### src/rtl/color_pack_pkg.sv
// Shared types and constants for the colour pair writer.
// Build option: define COLOR_PACK_CNT_EN to enable the accepted-pixel counter.
package color_pack_pkg;

  typedef enum logic [1:0] {
    IDLE    = 2'd0,
    COLLECT = 2'd1,
    WRITE   = 2'd2
  } state_e;

  localparam int CH_N_DEF = 3;
  localparam int CH_R     = 0;
  localparam int CH_G     = 1;
  localparam int CH_B     = 2;

  // Channel index width; at least one bit so a single-channel build still has a counter.
  function automatic int ch_w(input int n);
    return (n > 1) ? $clog2(n) : 1;
  endfunction

endpackage

### src/rtl/color_pack_writer_pair_reg.sv
// Holds the first (hi) and second (lo) pixel bytes of a pair and presents
// the packed {hi,lo} word for the selected channel.
module color_pair_reg
  import color_pack_pkg::*;
#(
  parameter int CH_N = CH_N_DEF,
  parameter int CH_W = ch_w(CH_N)
) (
  input  logic                 clk,
  input  logic                 rst,
  input  logic                 load_hi,
  input  logic                 load_lo,
  input  logic                 zero_lo,
  input  logic [CH_N-1:0][7:0] px_in,
  input  logic [CH_W-1:0]      rd_ch,
  output logic [15:0]          rd_word
);

  logic [CH_N-1:0][7:0] hi_q, hi_d;
  logic [CH_N-1:0][7:0] lo_q, lo_d;

  always_comb begin
    hi_d = hi_q;
    lo_d = lo_q;
    if (load_hi) hi_d = px_in;
    // Zero pad wins so a flushed half pair never carries stale bytes.
    if (zero_lo)      lo_d = '0;
    else if (load_lo) lo_d = px_in;
  end

  always_ff @(posedge clk or negedge rst) begin
    if (!rst) begin
      hi_q <= '0;
      lo_q <= '0;
    end else begin
      hi_q <= hi_d;
      lo_q <= lo_d;
    end
  end

  always_comb begin
    rd_word = '0;
    for (int c = 0; c < CH_N; c++) begin
      if (rd_ch == CH_W'(c)) rd_word = {hi_q[c], lo_q[c]};
    end
  end

endmodule

### src/rtl/color_pack_writer.sv
// Packs pixel pairs into one 16-bit word per channel and writes them through
// a stallable memory port. Build option: COLOR_PACK_CNT_EN adds pix_count.
module color_pack_writer
  import color_pack_pkg::*;
#(
  parameter int ADDR_W = 16,
  parameter int CH_N   = CH_N_DEF
) (
  input  logic                 clk,
  input  logic                 rst,
  input  logic                 start,
  input  logic [ADDR_W-1:0]    base_addr,
  input  logic                 px_valid,
  input  logic [CH_N-1:0][7:0] px_in,
  output logic                 px_ready,
  input  logic                 flush,
  output logic                 flush_done,
  output logic                 mem_we,
  output logic [ADDR_W-1:0]    mem_addr,
  output logic [15:0]          mem_do,
  input  logic                 mem_ready,
  output logic                 busy,
  output logic [15:0]          pix_count,
  output state_e               dbg_state
);

  // Handshakes: a pixel moves on px_valid & px_ready at a rising edge; a word
  // moves on mem_we & mem_ready. While mem_we is high and mem_ready low, the
  // address and data are held unchanged.

  localparam int CH_W = ch_w(CH_N);

  state_e              state_q, state_d;
  logic [ADDR_W-1:0]   ptr_q, ptr_d;
  logic [CH_W-1:0]     ch_q, ch_d;
  logic                half_q, half_d;
  logic                flush_pend_q, flush_pend_d;
  logic                flush_done_q, flush_done_d;
  logic                load_hi, load_lo, zero_lo;
  logic                px_fire, wr_fire, flush_eff, last_ch;
  logic [15:0]         pair_word;

  assign px_fire   = px_valid & px_ready;
  assign wr_fire   = mem_we & mem_ready;
  assign flush_eff = flush | flush_pend_q;
  assign last_ch   = (ch_q == CH_W'(CH_N - 1));

  color_pair_reg #(.CH_N(CH_N), .CH_W(CH_W)) u_pair (
    .clk     (clk),
    .rst     (rst),
    .load_hi (load_hi),
    .load_lo (load_lo),
    .zero_lo (zero_lo),
    .px_in   (px_in),
    .rd_ch   (ch_q),
    .rd_word (pair_word)
  );

  always_ff @(posedge clk or negedge rst) begin
    if (!rst) begin
      state_q      <= IDLE;
      ptr_q        <= '0;
      ch_q         <= '0;
      half_q       <= 1'b0;
      flush_pend_q <= 1'b0;
      flush_done_q <= 1'b0;
    end else begin
      state_q      <= state_d;
      ptr_q        <= ptr_d;
      ch_q         <= ch_d;
      half_q       <= half_d;
      flush_pend_q <= flush_pend_d;
      flush_done_q <= flush_done_d;
    end
  end

  always_comb begin
    state_d      = state_q;
    ptr_d        = ptr_q;
    ch_d         = ch_q;
    half_d       = half_q;
    flush_pend_d = flush_pend_q;
    flush_done_d = 1'b0;
    load_hi      = 1'b0;
    load_lo      = 1'b0;
    zero_lo      = 1'b0;
    case (state_q)
      IDLE: begin
        if (flush) flush_done_d = 1'b1;
        if (start) begin
          ptr_d        = base_addr;
          half_d       = 1'b0;
          flush_pend_d = 1'b0;
          state_d      = COLLECT;
        end
      end
      COLLECT: begin
        if (start && !half_q && !flush_eff) ptr_d = base_addr;
        // The pixel is applied first, then any flush sees the updated half flag.
        if (px_fire && half_q) begin
          load_lo      = 1'b1;
          half_d       = 1'b0;
          ch_d         = '0;
          flush_pend_d = flush_eff;
          state_d      = WRITE;
        end else if (flush_eff) begin
          if (px_fire || half_q) begin
            load_hi      = px_fire;
            zero_lo      = 1'b1;
            half_d       = 1'b0;
            ch_d         = '0;
            flush_pend_d = 1'b1;
            state_d      = WRITE;
          end else begin
            flush_done_d = 1'b1;
            flush_pend_d = 1'b0;
            state_d      = IDLE;
          end
        end else if (px_fire) begin
          load_hi = 1'b1;
          half_d  = 1'b1;
        end
      end
      WRITE: begin
        if (flush) flush_pend_d = 1'b1;
        if (wr_fire) begin
          ptr_d = ptr_q + ADDR_W'(1);
          ch_d  = ch_q + CH_W'(1);
          if (last_ch) begin
            ch_d = '0;
            if (flush_eff) begin
              flush_done_d = 1'b1;
              flush_pend_d = 1'b0;
              state_d      = IDLE;
            end else begin
              state_d = COLLECT;
            end
          end
        end
      end
      default: state_d = IDLE;
    endcase
  end

  always_comb begin
    px_ready   = (state_q == COLLECT);
    mem_we     = (state_q == WRITE);
    mem_addr   = mem_we ? ptr_q : '0;
    mem_do     = mem_we ? pair_word : '0;
    busy       = (state_q != IDLE);
    flush_done = flush_done_q;
    dbg_state  = state_q;
  end

`ifdef COLOR_PACK_CNT_EN
  logic [15:0] cnt_q, cnt_d;
  logic        start_ok;

  assign start_ok = start && ((state_q == IDLE) ||
                    (state_q == COLLECT && !half_q && !flush_eff));

  always_comb begin
    cnt_d = cnt_q;
    if (start_ok)                        cnt_d = '0;
    else if (px_fire && cnt_q != 16'hFFFF) cnt_d = cnt_q + 16'd1;
  end

  always_ff @(posedge clk or negedge rst) begin
    if (!rst) cnt_q <= '0;
    else      cnt_q <= cnt_d;
  end

  assign pix_count = cnt_q;
`else
  assign pix_count = '0;
`endif

endmodule

### config.mk
export PLATFORM = ihp-sg13g2
export DESIGN_NAME = color_pack_writer
export DESIGN_NICKNAME = d
export VERILOG_FILES = /design/src/rtl/color_pack_pkg.sv /design/src/rtl/color_pack_writer_pair_reg.sv /design/src/rtl/color_pack_writer.sv
export SDC_FILE = /design/constraint.sdc
export NUM_CORES = 1
export LEC_CHECK = 0
export ABC_AREA = 1
export BUFFER_PORTS_ARGS = -buffer_cell sg13g2_buf_2
export CAP_MARGIN = 20
export CORE_ASPECT_RATIO = 1.75
export CORE_MARGIN = 20
export CORE_UTILIZATION = 38
export CTS_CLUSTER_DIAMETER = 50
export DETAILED_ROUTE_END_ITERATION = 8
export PLACE_DENSITY = 0.61
export RECOVER_POWER = 25
export SETUP_SLACK_MARGIN = 0.2
export SYNTH_ARGS = -nofsm -noshare
export SYNTH_HDL_FRONTEND = slang
export SYNTH_SLANG_ARGS = --single-unit
### constraint.sdc
create_clock -name clk -period 1.6 [get_ports clk]
set_clock_uncertainty 0.05 [all_clocks]
set_input_delay 0.32 -clock clk [delete_from_list [all_inputs] [get_ports clk]]
set_output_delay 0.32 -clock clk [all_outputs]
set_load 0.05 [all_outputs]
==> results of run 1 <==
worst register-to-register path, stage delays in order, from the launching register on:
cell,delay [ps]
dfrbpq_1,190
nand2_2,60
nor3_2,90
buf_1,90
buf_1,60
buf_1,70
buf_1,60
buf_1,60
buf_1,60
buf_1,60
buf_1,60
buf_2,80
buf_8,70
inv_4,30
nor2_2,50
o21ai_1,110
inv_1,50
o21ai_1,70
final cells by class:
| type | instances | area share [%] |
|---|---|---|
| multi-input combinational | 287 | 27.56 |
| clock inverter | 9 | 0.4896 |
| tie | 16 | 1.160 |
| inverter | 58 | 3.590 |
| timing repair buffer | 189 | 24.84 |
| sequential | 71 | 34.87 |
| clock buffer | 17 | 7.489 |
state kept, by name, summed over array words and instances, names as in the netlist:
| name | cells |
|---|---|
| ptr_q | 16 |
| u_pair.lo_q | 24 |
| dbg_state | 2 |
| ch_q | 2 |
| u_pair.hi_q | 24 |
| half_q | 1 |
| flush_pend_q | 1 |
| flush_done | 1 |
final timing paths:
path,start,end,cells after the start,slack [ps]
worst min register to register,u_pair.hi_q[11]$_DFFE_PN0P_,u_pair.hi_q[11]$_DFFE_PN0P_,2,240
max in group asynchronous,rst,u_pair.lo_q[3]$_DFFE_PN0P_,3,680
worst max-delay path,ptr_q[0]$_DFFE_PN0P_,ptr_q[5]$_DFFE_PN0P_,17,100
worst min-delay path,base_addr[0],ptr_q[0]$_DFFE_PN0P_,3,160
worst max register to register,ptr_q[0]$_DFFE_PN0P_,ptr_q[5]$_DFFE_PN0P_,17,100
min in group asynchronous,rst,u_pair.lo_q[8]$_DFFE_PN0P_,1,280
routing by layer:
| metal | vias up | track usage (%) | routed length [um] |
|---|---|---|---|
| Metal3 | 66 | 10.91 | 6553 |
| Metal1 | 1891 | - | - |
| Metal2 | 1668 | 20.61 | 9117 |
| Metal4 | 0 | 0 | 421 |
| Metal5 | - | 0 | 0 |
cell families (layout without fill, tap and decap cells):
family	Yosys count	count (layout)	share of synthesized area, %
AND/OR/NAND/NOR	160	160	19.15
other	1	16	0.1104
XOR/XNOR	2	2	0.4414
AO/OA/AOI/OAI	125	125	18.25
buffers and inverters	96	273	9.160
flip-flops	71	71	52.89
through the flow:
stage	worst slack (ps)	cell area (um^2)	std cells	power [W]
2_1_floorplan	137.2	7036	470	0.005378
4_1_cts	118.6	9667	627	0.008811
3_3_place_gp	129.1	7894	574	0.006015
3_5_place_dp	100.5	7894	574	0.006075
5_1_grt	15.63	10010	647	0.009452
6_report	101.2	10010	647	0.009017
where the power goes:
part           internal [W]  switching (W)
clock network       0.00151       0.000615
logic               0.00143        0.00178
registers           0.00340       0.000274
synth_stat cells:
master	number	share of area (%)
a21o_1	3	0.58
a21oi_1	24	3.3
a221oi_1	4	0.88
a22oi_1	19	3.1
and2_1	1	0.14
buf_1	36	4.0
buf_2	2	0.28
dfrbpq_1	71	53
inv_1	56	4.6
inv_2	1	0.11
inv_4	1	0.17
nand2_1	88	9.7
nand2_2	2	0.33
nand2b_1	1	0.14
nand3_1	10	1.4
nand4_1	2	0.33
nor2_1	36	4.0
nor2_2	2	0.33
nor2b_1	9	1.2
nor3_1	5	0.69
nor3_2	3	0.74
o21ai_1	75	10
or2_1	1	0.14
tielo	1	0.11
xnor2_1	1	0.22
xor2_1	1	0.22
repair_timing:
item,CTS,global route
pin swaps,37,24
setup buffers,27,20
setup endpoints to repair,41,70
gates resized for setup,113,31
placed cells by master (no fill, tap or decap), drive strengths merged:
cell / instances
a21o: 3
a21oi: 24
a221oi: 4
a22oi: 19
and2: 1
buf: 206
dfrbpq: 71
inv: 67
nand2: 90
nand2b: 1
nand3: 10
nand4: 2
nor2: 38
nor2b: 9
nor3: 8
o21ai: 75
or2: 1
tielo: 16
xnor2: 1
xor2: 1
==> impl_metrics.yaml, run 1 <==
clocking:
  ctsHtreeMaxLevel: 4
  cts.reportedPaths.clkPinSlew_ps: 30
  post_cts_hold_buffer_count: 0
  clockBufferDepth: 2
  cts_sinks: 71
  tritoncts.num_buffers: 17
  cts_tree: "done"
  clkLatencyLatePin_ps: 300
  cts_root_buffer_type: "buf_8"
timing:
  max_clock_freq_mhz: 667.2
  final_setup_violation_count: 0
  hold_viol_final: 0
  timing_worst_slew_pin_value_ps: 242.1
  min_tclk_post_route_ps: 1499
  timing.final.crit_share_pct: 93.68
  timing.setup.tns_ps: 0
  max_slew_margin_pct: 90.34
  fin_worst_hold_slack_ps: 158.0
  grt_setup_unrepaired: "yes"
  drv_slew: 0
  fanout_violations: 1
global_route:
  grt.overflow.total: 0
  first_pass_grt_wire_length_mm: 24.84
  grt_pass1_vias: 3742
  global_route.usage.total_pct: 7.565
  antenna_found_initial: 0
  pin_count_of_the_biggest_net_entering_global_routing: 17
detailed_routing:
  routed-via-count: 3625
  detail_route.wl_per_cell_um: 24.87
  wirelength_mm: 16.09
  route.detailed.drc: 0
  vias_per_std_cell: 5.603
  firstDrtPassIters: 4
  drt-initial-drc-count: 177
  detail_route_antenna_nets: 0
power:
  max_rail_drop_vdd_mv: 17.85
  p_leak_nw: 510.9
  power_density_nw_per_um2: 901.1
die:
  starting_density_of_the_core_pct: 39.10
  die-area_um2: 29850
  pin_count: 100
  placeableCoreArea_um2: 16820
  num_rows: 45
  dieHeight_um: 214.0
  die_w_um: 139.5
  tap_cell_count: 0
synth:
  synth.ff_latch_count: 71
  synthCells: 455
  synth_cell_type_count: 26
  yosysSeqAreaShare_pct: 52.89
  synth.avg_cell_area_um2: 14.46
  yosysWarningCount: 1
  synth_area_um2: 6577
critical_path:
  critical-path-max-stage-delay_ps: 190
  crit_path_end_kind: "flop"
  critical_path.most_common_cell: "buf_1"
  crit_path_top_delay_cell: "dfrbpq_1"
  critical_path_required_ps: 1730
  crit_path_max_fanout: 2
  cpLargestDelayFamily: "buffers and inverters"
  worst-endpoint-arrival_ps: 1630
  critPathKind: "flop to flop"
  critical_path.startpoint_type: "flop"
  cp_num_buf_inv: 12
  path_cells: "nand2_2, nor3_2, buf_1, buf_1, buf_1, buf_1, buf_1, buf_1, buf_1, buf_1, buf_2, buf_8, inv_4, nor2_2, o21ai_1, inv_1, o21ai_1"
finish:
  drive_gt1_share_pct: 34.62
  fin_nets: 686
  area_growth_pct: 52.14
  regArea_um2: 3489
  antennaDiodeCount: 0
  utilization_pct: 59.49
  multi_input_comb_area_um2: 2758
  final.fill_count: 928
placement:
  gp_routability_congestion: 0.5336
  detailed_place_hpwl_mm: 12.01
  port-buffer-count: 83
status:
  violated_checks: "max-fanout violations"
  run_status: "complete, but fails checks"
flow_run:
  number_of_maximum_capacitance_constraint_violations: 0
hold_path:
  tightest_hold_check_type: "input port to flop"
Power figures use the tool's default switching activity.
==> run 2: changes to the inputs <==
--- a/config.mk
+++ b/config.mk
@@ -13,6 +13,7 @@
 export CORE_UTILIZATION = 38
 export CTS_CLUSTER_DIAMETER = 50
 export DETAILED_ROUTE_END_ITERATION = 8
+export MAX_ROUTING_LAYER = Metal4
 export PLACE_DENSITY = 0.61
 export RECOVER_POWER = 25
 export SETUP_SLACK_MARGIN = 0.2
==> impl_metrics.yaml, run 2 (synthesis gave the netlist of run 1 again) <==
detailed_routing:
  wirelength_mm: 16.30
  detail_route.wl_per_cell_um: 24.93
  routed-via-count: 3618
  vias_per_std_cell: 5.532
  drt-initial-drc-count: 145
  detail_route_antenna_nets: 0
  firstDrtPassIters: 4
  route.detailed.drc: 0
global_route:
  grt_pass1_vias: 3750
  global_route.usage.total_pct: 10.55
  antenna_found_initial: 0
  grt.overflow.total: 0
  pin_count_of_the_biggest_net_entering_global_routing: 17
  first_pass_grt_wire_length_mm: 24.90
clocking:
  ctsHtreeMaxLevel: 4
  cts.reportedPaths.clkPinSlew_ps: 30
  tritoncts.num_buffers: 17
  cts_root_buffer_type: "buf_8"
  cts_sinks: 71
  post_cts_hold_buffer_count: 0
  cts_tree: "done"
  clkLatencyLatePin_ps: 290
  clockBufferDepth: 2
die:
  placeableCoreArea_um2: 16820
  pin_count: 100
  dieHeight_um: 214.0
  tap_cell_count: 0
  num_rows: 45
  die-area_um2: 29850
  die_w_um: 139.5
  starting_density_of_the_core_pct: 39.10
timing:
  max_slew_margin_pct: 90.58
  final_setup_violation_count: 0
  grt_setup_unrepaired: "yes"
  min_tclk_post_route_ps: 1484
  timing.setup.tns_ps: 0
  fin_worst_hold_slack_ps: 159.1
  max_clock_freq_mhz: 673.9
  hold_viol_final: 0
  fanout_violations: 1
  drv_slew: 0
  timing_worst_slew_pin_value_ps: 236.2
  timing.final.crit_share_pct: 92.75
critical_path:
  critical_path.most_common_cell: "buf_1"
  path_cells: "inv_4, nor3_2, buf_1, buf_1, buf_1, buf_1, buf_1, buf_1, buf_1, buf_1, buf_1, buf_2, nand2_1, o21ai_1, nand2_1, o21ai_1"
  crit_path_end_kind: "flop"
  critical-path-max-stage-delay_ps: 200
  r2r_setup_slack_ps: 120
  reg2reg_from: "ptr_q[2]$_DFFE_PN0P_"
  crit_path_max_fanout: 4
  critPathKind: "flop to flop"
  critical_path.reg2reg.endpoint: "ptr_q[5]$_DFFE_PN0P_"
  critical_path_required_ps: 1710
  r2r_cells: 16
  critical_path.startpoint_type: "flop"
  worstSetupEndpoint: "ptr_q[5]$_DFFE_PN0P_"
  crit_path_top_delay_cell: "dfrbpq_2"
  worst-endpoint-arrival_ps: 1590
  cp-startpoint: "ptr_q[2]$_DFFE_PN0P_"
finish:
  final_cell_mix: "buf_1, o21ai_1, dfrbpq_1"
  postLayoutCellArea_um2: 10210
  final_common_cell: "buf_1"
  regArea_um2: 3489
  top_regs: "u_pair.hi_q: 24 flops, u_pair.lo_q: 24 flops, ptr_q: 16 flops"
  area_growth_pct: 55.23
  fin_nets: 693
  antennaDiodeCount: 0
  final.fill_count: 908
  drive_gt1_share_pct: 34.71
  multi_input_comb_area_um2: 2765
flow_run:
  number_of_maximum_capacitance_constraint_violations: 0
status:
  violated_checks: "max-fanout violations"
  run_status: "complete, but fails checks"
placement:
  detailed_place_hpwl_mm: 12.01
  gp_routability_congestion: 0.6642
  dpl_cell_area_um2: 7894
  port-buffer-count: 83
hold_path:
  worst_hold_startpoint: "base_addr[3]"
  tightest_hold_check_type: "input port to flop"
power:
  max_rail_drop_vdd_mv: 18.37
  power_density_nw_per_um2: 901.9
  p_leak_nw: 504.2
==> run 2: cell count changes in the layout (fill, tap and decap cells not counted) <==
cell     delta
buf_8       +8
inv_8       +1
nand2_2     +2
nand2_1     -2
inv_2       -1
inv_1       +1
buf_1       +5
buf_4       -3
inv_4       -1
buf_16      +1
buf_2       -4
==> run 2: layout make-up <==
type	instances	share of cell area, %
Inverter	58	3.572
Timing Repair Buffer	196	26.21
Tie cell	16	1.137
Clock inverter	9	0.4798
Sequential cell	71	34.17
Clock buffer	17	7.340
Multi-Input combinational cell	287	27.08
==> run 2: critical path, delay by kind of cell (launching register included) <==
family          cells  cell delay (ps)
simple gates        3              250
flops               1              200
compound gates      2              140
buf+inv            11              730
==> run 2: routing by layer <==
layer   part of all wire [%]  routed length (um)  GRT usage, %  up-vias
Metal1                     -                   -             -     1910
Metal2                    57                9333         20.34     1646
Metal3                    40                6558         11.12       62
Metal4                   2.5                 410             0        0
Metal5                     0                   0             -        -
==> run 2: power breakdown <==
group | switching, W | internal, W
Combinational | 0.00183 | 0.00158
Sequential | 0.000275 | 0.00340
Clock | 0.000616 | 0.00151
Total | 0.00272 | 0.00649
==> run 2: metrics by stage <==
step	utilization (%)	worst slack, ps	power, W	instances
final	60.70	116.1	0.009208	654
after CTS	57.48	118.6	0.008811	627
after global routing	60.70	39.19	0.009639	654
after detailed placement	46.94	100.5	0.006075	574
after global placement	46.94	129.1	0.006015	574
after floorplan	-	137.2	0.005378	470
==> run 2: worst min-delay path by stage <==
stage | end | slack, ps | cells past startpoint
3_5_place_dp | u_pair.hi_q[11]$_DFFE_PN0P_ | 230 | 2
2_1_floorplan | u_pair.hi_q[11]$_DFFE_PN0P_ | 220 | 2
5_1_grt | u_pair.lo_q[3]$_DFFE_PN0P_ | 160 | 3
4_1_cts | ptr_q[3]$_DFFE_PN0P_ | 140 | 3
6_report | ptr_q[3]$_DFFE_PN0P_ | 160 | 3
3_3_place_gp | u_pair.lo_q[13]$_DFFE_PN0P_ | 230 | 2
==> run 2: timing repair <==
item	CTS	global route
pin swaps	37	34
setup endpoints to repair	41	70
setup buffers	27	27
gates resized for setup	113	48
gates cloned	0	0
hold endpoints to repair	0	0
